### src/rtl/fwd_tnew_pipe_pkg.sv
// rtl/fwd_tnew_pipe_pkg.sv - shared encodings and stage record for the forwarding pipe
package fwd_tnew_pipe_pkg;

    // Source-select encodings seen on rs_sel / rt_sel
    localparam logic [1:0] SEL_GRF = 2'd0;
    localparam logic [1:0] SEL_E   = 2'd1;
    localparam logic [1:0] SEL_M   = 2'd2;
    localparam logic [1:0] SEL_W   = 2'd3;

    // Cycles from E entry until the result exists, per instruction class
    localparam logic [1:0] TNEW_JAL  = 2'd0;
    localparam logic [1:0] TNEW_CAL  = 2'd1;
    localparam logic [1:0] TNEW_LOAD = 2'd2;

    // Widest register address a stage record can carry; AW must not exceed it
    localparam int MAX_AW = 8;

    // One pipeline stage's view of the instruction it holds
    typedef struct packed {
        logic              valid;
        logic [MAX_AW-1:0] wa;
        logic [1:0]        tnew;
    } stage_t;

    // tnew ages by one cycle per stage hop and never wraps below zero
    function automatic logic [1:0] tnew_dec(input logic [1:0] t);
        return (t == 2'd0) ? 2'd0 : t - 2'd1;
    endfunction

endpackage

### src/rtl/fwd_lookup.sv
// rtl/fwd_lookup.sv - per-source forwarding select and hazard detection
module fwd_lookup
    import fwd_tnew_pipe_pkg::*;
#(
    parameter int DW = 32,
    parameter int AW = 5
) (
    input  logic [AW-1:0] src_addr,
    input  logic [1:0]    tuse,
    input  logic [DW-1:0] grf_data,
    input  stage_t        e_stage,
    input  stage_t        m_stage,
    input  stage_t        w_stage,
    input  logic [DW-1:0] e_wd,
    input  logic [DW-1:0] m_wd,
    input  logic [DW-1:0] w_wd,
    output logic [1:0]    sel,
    output logic [DW-1:0] data,
    output logic          hazard
);

    logic [MAX_AW-1:0] addr_ext;
    logic              e_hit;
    logic              m_hit;
    logic              w_hit;

    logic              pick_valid;
    logic [1:0]        pick_tnew;
    logic [1:0]        pick_sel;
    logic [DW-1:0]     pick_wd;

    assign addr_ext = MAX_AW'(src_addr);

    // A stage writing $0 never produces a usable value, so it cannot match
    assign e_hit = e_stage.valid && (e_stage.wa != '0) && (e_stage.wa == addr_ext);
    assign m_hit = m_stage.valid && (m_stage.wa != '0) && (m_stage.wa == addr_ext);
    assign w_hit = w_stage.valid && (w_stage.wa != '0) && (w_stage.wa == addr_ext);

    // Youngest matching stage wins, since it holds the newest value of the register
    always_comb begin
        pick_valid = 1'b0;
        pick_tnew  = 2'd0;
        pick_sel   = SEL_GRF;
        pick_wd    = grf_data;
        if (e_hit) begin
            pick_valid = 1'b1;
            pick_tnew  = e_stage.tnew;
            pick_sel   = SEL_E;
            pick_wd    = e_wd;
        end else if (m_hit) begin
            pick_valid = 1'b1;
            pick_tnew  = m_stage.tnew;
            pick_sel   = SEL_M;
            pick_wd    = m_wd;
        end else if (w_hit) begin
            pick_valid = 1'b1;
            pick_tnew  = w_stage.tnew;
            pick_sel   = SEL_W;
            pick_wd    = w_wd;
        end
    end

    // Forward a ready value now; stall only if it will arrive too late for D
    always_comb begin
        sel    = SEL_GRF;
        data   = grf_data;
        hazard = 1'b0;
        if (pick_valid) begin
            if (pick_tnew == 2'd0) begin
                sel  = pick_sel;
                data = pick_wd;
            end else if (pick_tnew > tuse) begin
                hazard = 1'b1;
            end
        end
    end

endmodule

### src/rtl/fwd_tnew_pipe.sv
// rtl/fwd_tnew_pipe.sv - E/M/W writer tracking with tnew/tuse forwarding and stall request
module fwd_tnew_pipe
    import fwd_tnew_pipe_pkg::*;
#(
    parameter int DW = 32,
    parameter int AW = 5
) (
    input  logic          clk,
    input  logic          reset,
    input  logic          d_valid,
    input  logic [AW-1:0] d_wa,
    input  logic [1:0]    d_tnew,
    input  logic          stall,
    input  logic          flush,
    input  logic [DW-1:0] e_wd,
    input  logic [DW-1:0] m_wd,
    input  logic [DW-1:0] w_wd,
    input  logic [AW-1:0] rs_addr,
    input  logic [AW-1:0] rt_addr,
    input  logic [1:0]    tuse_rs,
    input  logic [1:0]    tuse_rt,
    input  logic [DW-1:0] grf_rs,
    input  logic [DW-1:0] grf_rt,
    output logic [1:0]    rs_sel,
    output logic [1:0]    rt_sel,
    output logic [DW-1:0] rs_data,
    output logic [DW-1:0] rt_data,
    output logic          stall_req
);

    stage_t e_q, m_q, w_q;
    stage_t e_next, m_next, w_next;

    logic   rs_hazard;
    logic   rt_hazard;

    // Stall and flush both turn the D->E transfer into a bubble; $0 writers enter as bubbles too
    always_comb begin
        e_next = '0;
        if (!(stall || flush) && d_valid && (d_wa != '0)) begin
            e_next.valid = 1'b1;
            e_next.wa    = MAX_AW'(d_wa);
            e_next.tnew  = d_tnew;
        end
    end

    // Downstream stages always advance; tnew ages per hop and is zero by the time W is reached
    always_comb begin
        m_next      = e_q;
        m_next.tnew = tnew_dec(e_q.tnew);
        w_next      = m_q;
        w_next.tnew = 2'd0;
    end

    // Stage registers; reset empties the pipe immediately
    always_ff @(posedge clk or negedge reset) begin
        if (!reset) begin
            e_q <= '0;
            m_q <= '0;
            w_q <= '0;
        end else begin
            e_q <= e_next;
            m_q <= m_next;
            w_q <= w_next;
        end
    end

    fwd_lookup #(
        .DW (DW),
        .AW (AW)
    ) u_rs_lookup (
        .src_addr (rs_addr),
        .tuse     (tuse_rs),
        .grf_data (grf_rs),
        .e_stage  (e_q),
        .m_stage  (m_q),
        .w_stage  (w_q),
        .e_wd     (e_wd),
        .m_wd     (m_wd),
        .w_wd     (w_wd),
        .sel      (rs_sel),
        .data     (rs_data),
        .hazard   (rs_hazard)
    );

    fwd_lookup #(
        .DW (DW),
        .AW (AW)
    ) u_rt_lookup (
        .src_addr (rt_addr),
        .tuse     (tuse_rt),
        .grf_data (grf_rt),
        .e_stage  (e_q),
        .m_stage  (m_q),
        .w_stage  (w_q),
        .e_wd     (e_wd),
        .m_wd     (m_wd),
        .w_wd     (w_wd),
        .sel      (rt_sel),
        .data     (rt_data),
        .hazard   (rt_hazard)
    );

    assign stall_req = rs_hazard | rt_hazard;

endmodule

### config.mk
export PLATFORM = ihp-sg13g2
export DESIGN_NAME = fwd_tnew_pipe
export DESIGN_NICKNAME = d
export VERILOG_FILES = /design/src/rtl/fwd_tnew_pipe_pkg.sv /design/src/rtl/fwd_lookup.sv /design/src/rtl/fwd_tnew_pipe.sv
export SDC_FILE = /design/constraint.sdc
export NUM_CORES = 1
export LEC_CHECK = 0
export BUFFER_PORTS_ARGS = -buffer_cell sg13g2_buf_2
export CORE_UTILIZATION = 51
export CTS_CLUSTER_DIAMETER = 150
export DETAILED_ROUTE_END_ITERATION = 16
export PLACE_DENSITY = 0.95
export SETUP_SLACK_MARGIN = 0.15
export SLEW_MARGIN = 20
export SYNTH_ARGS = -nofsm -noshare
export SYNTH_HDL_FRONTEND = slang
export SYNTH_SLANG_ARGS = --single-unit
export TNS_END_PERCENT = 1
### constraint.sdc
create_clock -name clk -period 3.08 [get_ports clk]
set_clock_uncertainty 0.15 [all_clocks]
set_input_delay 0.77 -clock clk [delete_from_list [all_inputs] [get_ports clk]]
set_output_delay 0.77 -clock clk [all_outputs]
set_load 0.01 [all_outputs]
=== Yosys cells after proc, flatten, opt, wreduce, memory -nomap -nowiden ===
Cells that the tools add are included.

* Bits in writable memories: 0
* Word-level logic and storage cells: 76
* Output and inout bits: 69
* ROM bits: 0
* Memories kept: 0
* Bits in latches: 0
* Flip-flop bits (word level): 31
* Input bits: 186

* Divide/modulo/power cells: 0
* Muxes and demuxes: 38
* Shifts and indexed selects: 0
* Add/sub/neg operators: 1
* Magnitude comparators: 2
* Multiply operators: 0
* Equal/unequal tests: 6
* Reductions and logical operators: 20
* Bitwise operators: 1

{| class="wikitable"
|+ Operators with widths
! kind !! number
|-
| 2-to-1 mux 32 bit || 10
|-
| equality test 8 x 5 -> 1 bit || 6
|-
| 2-to-1 mux 2 bit || 15
|-
| nonzero test 8 bit || 3
|-
| 2-to-1 mux 1 bit || 12
|-
| logical AND 1 bit || 11
|-
| 2-to-1 mux 11 bit || 1
|-
| logical NOT 2 bit || 3
|-
| nonzero test 5 bit || 1
|-
| > comparator 2 bit || 2
|-
| subtractor 2 x 1 -> 2 bit (second input constant) || 1
|-
| logical NOT 1 bit || 1
|-
| logical OR 1 bit || 1
|-
| OR 1 bit || 1
|}

=== Longest topological paths before layout ===
Gate-level depths: netlist of the first run.

* Depth after elaboration: 10
* Mapped depth: 10
* Mapped depth without buffers: 6

=== By module ===
A second synthesis of the first run with hierarchy kept.

* Cell total of the unflattened synthesis: 630
* Area, all modules: 8,027.4 µm²

{| class="wikitable"
|+ Modules (own cells, without submodules)
! module !! area each (µm²) !! instances !! cells each
|-
| fwd_lookup at u_rs_lookup || 4,349.7 || 1 || 376
|-
| fwd_lookup at u_rt_lookup || 2,414.9 || 1 || 214
|-
| fwd_tnew_pipe || 1,262.8 || 1 || 40
|}

=== Worst setup path before layout of the first run ===
No wires, ideal clock.

* Path type: input to output
* From: input rt_addr[0]
* To: output rt_data[26]
* Stages on the path: 9
* Path slack: 0.371 ns
* Arrival: 1.789 ns
* Required time: 2.160 ns
* Path through: xor2_1 > nor4_2 > and3_1 > buf_8 > o21ai_1 > buf_4 > buf_16 > a21o_1 > o21ai_1

* Cells in the longest elaborated chain, start to end: 7
* Elaborated cells between the ends (all ways): 17
* Classes of those cells: eq/ne (3); mux (10); reduce/logical (4)

{| class="wikitable"
|+ RTL lines
! what !! line !! RTL
|-
| start, declared || fwd_tnew_pipe.sv:19 || <nowiki>input logic [AW-1:0] rt_addr,</nowiki>
|-
| equality test 8 x 5 -> 1 bit (on tied branches) || fwd_lookup.sv:37, fwd_lookup.sv:36 ||
|-
| logical AND 1 bit (on tied branches) || fwd_lookup.sv:37, fwd_lookup.sv:36 ||
|-
| 2-to-1 mux 32 bit or 2-to-1 mux 2 bit (tied branches) || fwd_lookup.sv:55, fwd_lookup.sv:50 ||
|-
| 2-to-1 mux 32 bit or 2-to-1 mux 2 bit (tied branches) || fwd_lookup.sv:50, fwd_lookup.sv:45 ||
|-
| 2-to-1 mux 32 bit or logical NOT 2 bit (tied branches) || fwd_lookup.sv:45, fwd_lookup.sv:69 ||
|-
| 2-to-1 mux 32 bit || fwd_lookup.sv:69 || <nowiki>if (pick_tnew == 2'd0) begin</nowiki>
|-
| 2-to-1 mux 32 bit * || fwd_lookup.sv:68 || <nowiki>if (pick_valid) begin</nowiki>
|-
| end, declared || fwd_tnew_pipe.sv:27 || <nowiki>output logic [DW-1:0] rt_data,</nowiki>
|}

Mark *: on every way between the ends. The rest lies on a longest branch, timed or not.

=== Worst setup path in the final report of the first run ===
* From: input rs_addr[1]
* To: output rs_data[11]

* Cells in the longest elaborated chain, start to end: 7
* Elaborated cells between the ends (all ways): 17
* Classes of those cells: eq/ne (3); mux (10); reduce/logical (4)

{| class="wikitable"
|+ RTL lines
! what !! line !! RTL
|-
| start, declared || fwd_tnew_pipe.sv:18 || <nowiki>input logic [AW-1:0] rs_addr,</nowiki>
|-
| equality test 8 x 5 -> 1 bit (on tied branches) || fwd_lookup.sv:37, fwd_lookup.sv:36 ||
|-
| logical AND 1 bit (on tied branches) || fwd_lookup.sv:37, fwd_lookup.sv:36 ||
|-
| 2-to-1 mux 32 bit or 2-to-1 mux 2 bit (tied branches) || fwd_lookup.sv:55, fwd_lookup.sv:50 ||
|-
| 2-to-1 mux 32 bit or 2-to-1 mux 2 bit (tied branches) || fwd_lookup.sv:50, fwd_lookup.sv:45 ||
|-
| 2-to-1 mux 32 bit or logical NOT 2 bit (tied branches) || fwd_lookup.sv:45, fwd_lookup.sv:69 ||
|-
| 2-to-1 mux 32 bit || fwd_lookup.sv:69 ||
|-
| 2-to-1 mux 32 bit * || fwd_lookup.sv:68 ||
|-
| end, declared || fwd_tnew_pipe.sv:26 || <nowiki>output logic [DW-1:0] rs_data,</nowiki>
|}

Marks and branches as above.

==> key figures, run 1 <==
Run status
  • Status: finished clean

Clock tree
  • CTS tree: done
  • Skew-Pair Late Insertion Delay: 190 ps
  • Max Root-Sink Buffers: 2
  • TritonCTS Buffers: 5
  • CTS clock-pin slew for the worst setup and hold paths: 50 ps
  • Htree depth: 2
  • CTS Root Buffer Type: buf_4
  • Clk sink count: 22

Placed design
  • DP HPWL: 21500 um
  • Placed instance area: 0.00872 mm2
  • Pre-CTS WS: 11.7 ps
  • Final RePlAce weighted congestion: 0.627
  • Buffers on Ports: 254

Power
  • Power Dens Cells: 80.1 mW/mm2
  • Reg power frac: 52.8%
  • Net Sw Frac: 24.0%
  • Peak supply drop: 2450 uV
  • Power share of the clock group: 16.5%
  • Comb pwr share: 30.7%
  • Psw: 182 uW
  • Leakage Power: 265 nW
  • Internal Power: 576 uW

Drt
  • Vias/cell: 7.17
  • Routed wire per std cell: 33.0 um
  • WL final: 27200 um
  • DRC: 0
  • Initial DRC count: 907
  • Post-DRT Antenna Nets: 0
  • Pre-antenna DRT Iters: 7
  • Via count: 5893

Synthesis
  • Syn Nets: 684
  • Avg Inst Size Synth: 12.8 um2
  • Synth Register Bits: 22
  • Mapped cell area: 0.00637 mm2
  • Post-synthesis instance total: 498
  • Sequential-to-total area share from yosys stat: 16.9%
  • Synth warn: 1
  • Distinct cell type count after synthesis: 29

Worst setup path
  • Crit-path max FO: 6
  • Critical setup path kind: input pin to output port
  • WP data required: 2160 ps
  • Crit end category: output port
  • Startpoint class of the critical path: input pin
  • WP data arrival: 2140 ps

Finish
  • Most common cell after layout, fill and taps aside: buf_2
  • Share of cells above drive strength 1: 41.8%
  • Area grow syn2layout: 48.6%
  • Final instance area: 0.00946 mm2
  • Commonest cells after routing, fill and taps aside: buf_2, a221oi_1, o21ai_1, a21o_1, buf_1
  • Core Util, Final: 77.5%
  • # diodes: 0
  • # nets final: 1008

Run
  • Max-cap violations: 0

Timing
  • Slew headroom: 88.7%
  • Final period util: 99.3%
  • Fmax: 327 MHz
  • Final-report hold violation count: 0
  • Worst slew pin tran: 282 ps
  • Fin crit period: 3060 ps
  • Final Max Slew Viols: 0
  • Max-fanout violation count: 0
  • # setup viols final: 0
  • Final worst slack: 22.3 ps
  • RSZ-0062 raised after global routing: true

Die
  • Core area: 0.0122 mm2
  • Die area: 0.0215 mm2
  • # rows: 29
  • Num tapcells: 0
  • Chip width: 147 um
  • Starting density of the core: 52.2%
  • Boundary pin count: 255
  • Die Y: 147 um

Global routing
  • GRT Total Usage: 15.5%
  • First-pass GRT wire length: 38100 um
  • Largest net degree at the start of global routing: 9
  • Initial antenna violation count: 0
  • Vias in the first global route: 5282
  • Gr ovfl total: 0

Min path
  • Hold Crit Class: register to register
-- synth_stat cells --
cell type / number / share of area (%)
a21o_1: 68 / 14
a21oi_1: 43 / 6.1
a21oi_2: 1 / 0.23
a221oi_1: 69 / 16
and2_1: 14 / 2.0
and3_1: 4 / 0.80
and3_2: 1 / 0.20
and4_1: 1 / 0.23
buf_1: 18 / 2.1
buf_16: 4 / 2.8
buf_2: 19 / 2.7
buf_4: 9 / 2.1
buf_8: 7 / 2.6
dfrbpq_1: 22 / 17
inv_1: 43 / 3.7
nand2_1: 10 / 1.1
nand2_2: 1 / 0.17
nand2b_1: 1 / 0.14
nand3_1: 37 / 5.3
nand4_1: 4 / 0.68
nor2_1: 10 / 1.1
nor3_1: 3 / 0.43
nor4_1: 5 / 0.85
nor4_2: 6 / 2.1
o21ai_1: 66 / 9.4
or2_1: 3 / 0.43
or4_1: 1 / 0.23
xnor2_1: 9 / 2.1
xor2_1: 19 / 4.3
-- registers in the layout, summed over array words and instances (netlist names) --
signal	cells
e_q	8
m_q	8
w_q	6
-- worst max-delay path, cell delays in order --
cell and delay, ps:
buf_2 80, xnor2_1 150, buf_1 130, nand3_1 120, nor3_2 170, nand2_1 130
a21o_2 190, buf_8 100, buf_8 80, a21o_1 110, buf_2 90
-- cell families (layout without fill, tap and decap cells) --
kind of cell	count (synthesis)	after routing	synth area share, %
AO/OA/AOI/OAI	247	247	45.0
buffers and inverters	100	424	15.9
XOR/XNOR	28	28	6.38
flip-flops	22	22	16.9
AND/OR/NAND/NOR	101	101	15.8
-- final cells by class --
type,instances,area (um2)
Clock buffer,5,72.6
Sequential cell,22,1080
Multi-Input combinational cell,376,4320
Fill cell,488,2740
Clock inverter,2,10.9
Inverter,43,234
Timing Repair Buffer,374,3750
-- power by group through the flow --
stage	clock [mW]	combinational, mW	sequential [mW]
finish	0.125	0.233	0.400
detailed placement	0	0.213	0.405
floorplan	0	0.0717	0.403
global route	0.136	0.247	0.400
global placement	0	0.204	0.404
CTS	0.124	0.218	0.400
-- repair_timing --
item,4_1_cts,5_1_grt
pin swaps,27,16
endpoints found under the setup margin,65,64
cloned,0,0
resized for setup,58,28
hold buffers,0,0
setup buffers,18,4
-- final timing paths --
kind                            startpoint          end  slack [ps]  depth (start not counted)
min in group asynchronous            reset       e_q[2]         610                          1
worst max-delay path            rs_addr[1]  rs_data[11]          20                         11
worst min-delay path               e_q[10]      m_q[10]          80                          0
worst min register to register     e_q[10]      m_q[10]          80                          0
worst max register to register      e_q[1]       m_q[1]        2380                          2
max in group asynchronous            reset      w_q[10]        1710                          3
-- metal layers --
metal / track usage [%] / wire length [um] / up-vias / share of wire, %
Metal4: 2.08 / 3660 / 21 / 13
Metal5: 0 / 104 / - / 0.38
Metal3: 22.2 / 11200 / 655 / 41
Metal2: 40.0 / 12200 / 2672 / 45
Metal1: - / - / 2545 / -
-- stage by stage --
step	instances	power (mW)	TNS, ps	hold slack (ps)
6_report	822	0.758	0	76.5
5_1_grt	822	0.783	-788	92.9
4_1_cts	818	0.742	0	73.9
3_5_place_dp	793	0.618	0	57.1
3_3_place_gp	793	0.608	0	47.7
2_1_floorplan	498	0.475	0	43.0
(Power assumes the default switching activity.)
==> run 2: changes to the inputs <==
--- a/config.mk
+++ b/config.mk
@@ -6,7 +6,8 @@
 export NUM_CORES = 1
 export LEC_CHECK = 0
 export BUFFER_PORTS_ARGS = -buffer_cell sg13g2_buf_2
-export CORE_UTILIZATION = 51
+export CORE_ASPECT_RATIO = 1.4
+export CORE_UTILIZATION = 54
 export CTS_CLUSTER_DIAMETER = 150
 export DETAILED_ROUTE_END_ITERATION = 16
 export PLACE_DENSITY = 0.95
@@ -14,5 +15,6 @@
 export SLEW_MARGIN = 20
 export SYNTH_ARGS = -nofsm -noshare
 export SYNTH_HDL_FRONTEND = slang
+export SYNTH_HIERARCHICAL = 1
 export SYNTH_SLANG_ARGS = --single-unit
 export TNS_END_PERCENT = 1
==> key figures, run 2 <==
Power
  • Total Power: 865 uW (+14%)
  • Leakage Power: 292 nW (+10%)
  • Power Dens Cells: 69.5 mW/mm2 (-13%)
  • Peak supply drop: 2410 uV (-1.5%)

Finish
  • Core Util, Final: 86.5% (+9.0 points)
  • Most common cell after layout, fill and taps aside: buf_2
  • Area grow syn2layout: 54.9%
  • Fill cells: 330 (-32%)
  • Largest regs: e_q (8), m_q (8), w_q (6)
  • Commonest cells after routing, fill and taps aside: buf_2, buf_1, nand3b_1, a21o_1, buf_8
  • Share of cells above drive strength 1: 40.2% (-1.7 points)
  • # diodes: 0 (unchanged)
  • Final instance area: 0.0124 mm2 (+31%)
  • # nets final: 1196 (+19%)

Global routing
  • First-pass GRT wire length: 45400 um (+19%)
  • Largest net degree at the start of global routing: 9 (unchanged)
  • Vias in the first global route: 6254 (+18%)
  • Initial antenna violation count: 0 (unchanged)
  • GRT Total Usage: 16.2% (+0.79 points)
  • Gr ovfl total: 0 (unchanged)

Worst setup path
  • R2R setup slack: 2450 ps (+70 ps)
  • Critical setup path kind: input pin to output port
  • Worst flop-to-flop path endpoint: m_q[0]
  • Worst r2r src: e_q[1]
  • WP data required: 2160 ps (about the same)
  • Startpoint class of the critical path: input pin
  • Crit end category: output port
  • Cells on worst reg2reg path: 1 (-1)
  • Crit-path max FO: 8 (+2)
  • WP data arrival: 2240 ps (+100 ps)

Placed design
  • Buffers on Ports: 254 (unchanged)
  • Placed instance area: 0.0107 mm2 (+22%)
  • DP HPWL: 23600 um (+9.9%)
  • Pre-CTS WS: -79.0 ps (-90.7 ps)
  • Final RePlAce weighted congestion: 0.615 (-1.9%)

Synthesis
  • Post-synthesis instance total: 630 (+27%)
  • Distinct cell type count after synthesis: 39 (+34%)
  • Leading area contributor after synthesis: dfrbpq_1
  • Sequential-to-total area share from yosys stat: 13.4% (-3.5 points)
  • Mapped cell area: 0.00803 mm2 (+26%)
  • Top-area cell type share of the netlist area: 13.4% (-3.5 points)
  • Synth Register Bits: 22 (unchanged)
  • Avg Inst Size Synth: 12.7 um2 (-0.37%)
  • Ys flop type: dfrbpq_1
  • Post-synth top cells: a21o_1, nand3b_1, nor4_1
  • Synth top area cells: dfrbpq_1, a21o_1, nand3b_1, a221oi_1, buf_8
  • Synth warn: 5 (+4)

Run
  • Max-cap violations: 0 (unchanged)

Min path
  • Hold Startpoint: e_q[10]
  • Hold Path Sink: m_q[10]
  • Hold Crit Class: register to register
  • Hold Crit Depth: 0 (unchanged)

Timing
  • # setup viols final: 55 (+55)
  • Fmax: 317 MHz (-3.1%)
  • Max-fanout violation count: 0 (unchanged)
  • Final Max Slew Viols: 0 (unchanged)
  • Final period util: 103% (+3.2 points)
  • Final-report hold violation count: 0 (unchanged)
  • Worst slew pin tran: 283 ps (+0.446 ps)
  • RSZ-0062 raised after global routing: true
  • Final worst slack: -77.2 ps (-99.4 ps)
  • Hold Worst Slack: 75.2 ps (-1.26 ps)
  • Fin crit period: 3160 ps (+99.4 ps)
  • Slew headroom: 88.7% (about the same)

Drt
  • Pre-antenna DRT Iters: 5 (-2)
  • Initial DRC count: 1323 (+46%)
  • Post-DRT Antenna Nets: 0 (unchanged)
  • DRC: 0 (unchanged)
  • Vias/cell: 7.95 (+11%)
  • WL final: 39000 um (+44%)
  • Via count: 8030 (+36%)
  • Routed wire per std cell: 38.7 um (+17%)

Clock tree
  • CTS clock-pin slew for the worst setup and hold paths: 30 ps (-20 ps)
  • CTS tree: done
  • TritonCTS Buffers: 5 (unchanged)
  • Skew-Pair Late Insertion Delay: 140 ps (-50 ps)
  • Max Root-Sink Buffers: 2 (unchanged)
  • CTS Root Buffer Type: buf_8
  • Clk sink count: 22 (unchanged)
  • CTS hold repair buffers: 0 (unchanged)
  • Htree depth: 2 (unchanged)

Die
  • Starting density of the core: 55.9% (+3.7 points)
  • Chip width: 138 um (-5.9%)
  • Boundary pin count: 255 (unchanged)
  • Num tapcells: 0 (unchanged)
  • Die area: 0.0247 mm2 (+15%)
  • # rows: 37 (+28%)
  • Core area: 0.0144 mm2 (+18%)
  • Die Y: 179 um (+22%)

Run status
  • Failing checks: negative setup slack
  • Status: complete, but fails checks
[run 2: cell count changes in the layout (fill, tap and decap cells not counted), moves of 27 or more]
cell,change
a21oi_1,-38
a221oi_1,-35
a22oi_1,+35
buf_8,+36
inv_1,-27
nand2_1,+29
nand3b_1,+64
nand4_1,+35
o21ai_1,-28
[run 2: report_power, final]
part | internal, mW | switching [mW] | total, mW
clock | 0.122 | 0.0728 | 0.194
sequential | 0.396 | 0.00720 | 0.403
combinational | 0.139 | 0.128 | 0.267
[run 2: what timing repair did]
action	in CTS	in global routing
setup buffers	18	17
gates resized for setup	62	104
setup endpoints to repair	68	68
cloned	0	0
pin swaps	21	59
[run 2: area by class of cell]
cell class,count,area [um2],share of cell area [%]
Multi-Input combinational cell,517,5970,48.0
Timing Repair Buffer,424,5000,40.2
Sequential cell,22,1080,8.67
Tie cell,24,174,1.40
Clock buffer,5,118,0.948
Inverter,16,87.1,0.700
Clock inverter,2,10.9,0.0876
[run 2: kinds of logic after synthesis]
group	Yosys count	share of synthesized area, %
compound gates	181	26.6
flops	22	13.4
simple gates	310	39.9
xor+xnor	26	4.70
buf+inv	90	15.3
other cells	1	0.0904
[run 2: how the worst max path moves through the flow]
| stage | start | end | slack, ps | cells after the start |
|---|---|---|---|---|
| 6_report | rs_addr[1] | rs_data[15] | -80 | 12 |
| 4_1_cts | rt_addr[2] | rt_data[7] | 60 | 11 |
| 3_3_place_gp | rt_addr[3] | rt_data[1] | -10 | 11 |
| 2_1_floorplan | rt_addr[3] | rt_data[10] | 290 | 11 |
| 5_1_grt | rs_addr[1] | rs_data[22] | -130 | 12 |
| 3_5_place_dp | rs_addr[3] | rs_data[29] | -80 | 12 |
[run 2: per-layer routing]
layer	vias up	wire (um)	GRT usage [%]
Metal5	-	347	0.215
Metal4	96	9250	3.16
Metal3	1181	13300	19.0
Metal2	3596	16100	47.2
Metal1	3157	-	-
[run 2: stage by stage]
step | cells | TNS [ps]
global route | 1010 | -4900
CTS | 993 | 0
global placement | 968 | -21.7
floorplan | 653 | 0
finish | 1010 | -1750
detailed placement | 968 | -1290
[run 2: worst max-delay path, cell delays in order]
cell and delay, ps:
buf_8 60, xor2_1 170, nor3_2 80, and3_1 130
a221oi_1 250, buf_2 150, buf_8 80, buf_4 100
nand3b_1 80, nand3_1 110, a21o_1 140, buf_2 100
==> run 3: changes to the inputs <==
--- a/config.mk
+++ b/config.mk
@@ -6,7 +6,7 @@
 export NUM_CORES = 1
 export LEC_CHECK = 0
 export BUFFER_PORTS_ARGS = -buffer_cell sg13g2_buf_2
-export CORE_ASPECT_RATIO = 1.4
+export CORE_ASPECT_RATIO = 2
 export CORE_UTILIZATION = 54
 export CTS_CLUSTER_DIAMETER = 150
 export DETAILED_ROUTE_END_ITERATION = 16
==> key figures, run 3 (synthesis gave the netlist of run 2 again) <==
Run status
  • Status: complete, but fails checks
  • Failing checks: negative setup slack

Power
  • Internal Power: 649 uW (-1.2%)
  • Reg power frac: 48.1% (+1.5 points)
  • Peak supply drop: 3660 uV (+52%)
  • Power share of the clock group: 23.0% (+0.5 points)
  • Psw: 189 uW (-9.0%)
  • Leakage Power: 306 nW (+4.8%)
  • Power Dens Cells: 73.2 mW/mm2 (+5.3%)
  • Net Sw Frac: 22.6% (-1.5 points)
  • Comb pwr share: 28.9% (-2.0 points)

Finish
  • Final instance area: 0.0114 mm2 (-8.0%)
  • # diodes: 0 (unchanged)
  • Core Util, Final: 78.3% (-8.3 points)
  • Share of cells above drive strength 1: 36.6% (-3.6 points)
  • Commonest cells after routing, fill and taps aside: buf_2, buf_1, nand3b_1, a21o_1, nand3_1
  • Area grow syn2layout: 42.5%
  • Most common cell after layout, fill and taps aside: buf_2
  • # nets final: 1194 (-0.17%)
  • Largest regs: e_q (8), m_q (8), w_q (6)

Clock tree
  • Htree depth: 2 (unchanged)
  • CTS clock-pin slew for the worst setup and hold paths: 30 ps (about the same)
  • Max Root-Sink Buffers: 2 (unchanged)
  • CTS tree: done
  • Skew-Pair Late Insertion Delay: 140 ps (about the same)
  • Clk sink count: 22 (unchanged)
  • CTS Root Buffer Type: buf_8
  • TritonCTS Buffers: 5 (unchanged)

Die
  • Core area: 0.0146 mm2 (+1.7%)
  • Boundary pin count: 255 (unchanged)
  • Die Y: 207 um (+16%)
  • Starting density of the core: 54.9% (-0.95 points)
  • Chip width: 121 um (-12%)
  • Num tapcells: 0 (unchanged)
  • Die area: 0.0251 mm2 (+1.6%)
  • # rows: 45 (+22%)

Drt
  • WL final: 30100 um (-23%)
  • Routed wire per std cell: 29.8 um (-23%)
  • Initial DRC count: 781 (-41%)
  • Post-DRT Antenna Nets: 0 (unchanged)
  • DRC: 0 (unchanged)
  • Pre-antenna DRT Iters: 5 (unchanged)
  • Via count: 7046 (-12%)
  • Vias/cell: 6.99 (-12%)

Timing
  • Fin crit period: 3110 ps (-48.0 ps)
  • Worst slew pin tran: 331 ps (+48.5 ps)
  • Fmax: 322 MHz (+1.5%)
  • # setup viols final: 1 (-98%)
  • Final-report hold violation count: 0 (unchanged)
  • Max-fanout violation count: 0 (unchanged)
  • Slew headroom: 86.8% (-1.9 points)
  • Final worst slack: -29.2 ps (+48.0 ps)
  • RSZ-0062 raised after global routing: true
  • Final period util: 101% (-1.6 points)
  • Final Max Slew Viols: 0 (unchanged)

Worst setup path
  • R2R setup slack: 2470 ps (+20 ps)
  • Worst r2r src: m_q[5]
  • Worst flop-to-flop path endpoint: w_q[5]
  • Crit-path max FO: 6 (-2)
  • Crit end category: output port
  • Crit path launch: rs_addr[3]
  • WP data arrival: 2190 ps (-50 ps)
  • Setup crit end: rs_data[16]
  • WP data required: 2160 ps (about the same)
  • Critical setup path kind: input pin to output port
  • Cells on worst reg2reg path: 0 (-1)
  • Startpoint class of the critical path: input pin

Global routing
  • Largest net degree at the start of global routing: 9 (unchanged)
  • Gr ovfl total: 0 (unchanged)
  • First-pass GRT wire length: 40800 um (-10%)
  • GRT Total Usage: 14.3% (-1.9 points)
  • Vias in the first global route: 5901 (-5.6%)
  • Initial antenna violation count: 0 (unchanged)

Placed design
  • Final RePlAce weighted congestion: 0.541 (-12%)
  • Placed instance area: 0.0107 mm2 (about the same)
  • Buffers on Ports: 254 (unchanged)
  • DP HPWL: 24000 um (+1.5%)

Run
  • Max-cap violations: 0 (unchanged)

Min path
  • Hold Crit Class: register to register
  • Hold Crit Depth: 0 (unchanged)
run 3: cell count changes in the layout (fill, tap and decap cells not counted), moves of 2 or more:
| cell | delta |
|---|---|
| nor4_1 | +15 |
| buf_8 | -31 |
| nor3_2 | -2 |
| buf_4 | +9 |
| buf_2 | +13 |
| buf_16 | -10 |
| buf_1 | +17 |
| nor3_1 | +2 |
| nor4_2 | -15 |
run 3: metal layers:
layer | routed length [um] | vias up | global-route usage, %
Metal1 | - | 3157 | -
Metal2 | 13900 | 3148 | 39.0
Metal3 | 11000 | 735 | 18.2
Metal4 | 5150 | 6 | 2.37
Metal5 | 16 | - | 0
run 3: how the worst min path moves through the flow:
stage                  from       to
floorplan           e_q[10]  m_q[10]
global placement    e_q[10]  m_q[10]
detailed placement  e_q[10]  m_q[10]
CTS                 e_q[10]  m_q[10]
global route        e_q[10]  m_q[10]
finish              e_q[10]  m_q[10]
run 3: critical path, stage by stage:
cell and delay (ps):
buf_4 80, xor2_1 130, nor3_2 60, and4_2 140, buf_2 100, a221oi_1 140
buf_2 170, buf_2 100, nand3b_1 80, nand3_1 140, a21o_1 160, buf_2 100
run 3: timing repair:
item	in CTS	in global routing
endpoints found under the hold margin	0	0
gates resized for setup	34	49
hold buffers	0	0
pin swaps	20	40
setup buffers	16	5
endpoints found under the setup margin	68	69
cloned	0	0
run 3: area by class of cell:
| class | count | area [um2] |
|---|---|---|
| Fill cell | 593 | 3170 |
| Sequential cell | 22 | 1080 |
| Clock inverter | 2 | 10.9 |
| Tie cell | 24 | 174 |
| Inverter | 16 | 87.1 |
| Timing Repair Buffer | 422 | 4190 |
| Multi-Input combinational cell | 517 | 5790 |
| Clock buffer | 5 | 118 |
run 3: power groups by stage:
stage          logic (mW)  registers (mW)  clock network, mW
2_1_floorplan      0.0718           0.403                  0
3_3_place_gp        0.212           0.405                  0
3_5_place_dp        0.219           0.406                  0
4_1_cts             0.226           0.402              0.194
5_1_grt             0.257           0.404              0.207
6_report            0.242           0.403              0.193
run 3: metrics by stage:
stage	setup TNS [ps]	power (mW)	worst slack (ps)	hold WS, ps	instances
6_report	-29.2	0.838	-29.2	62.5	1008
5_1_grt	-1880	0.867	-96.9	78.5	1008
4_1_cts	0	0.822	63.4	65.4	1003
3_5_place_dp	-249	0.624	-49.5	58.2	980
3_3_place_gp	-7.69	0.617	-5.74	59.3	979
2_1_floorplan	0	0.475	292	52.5	653
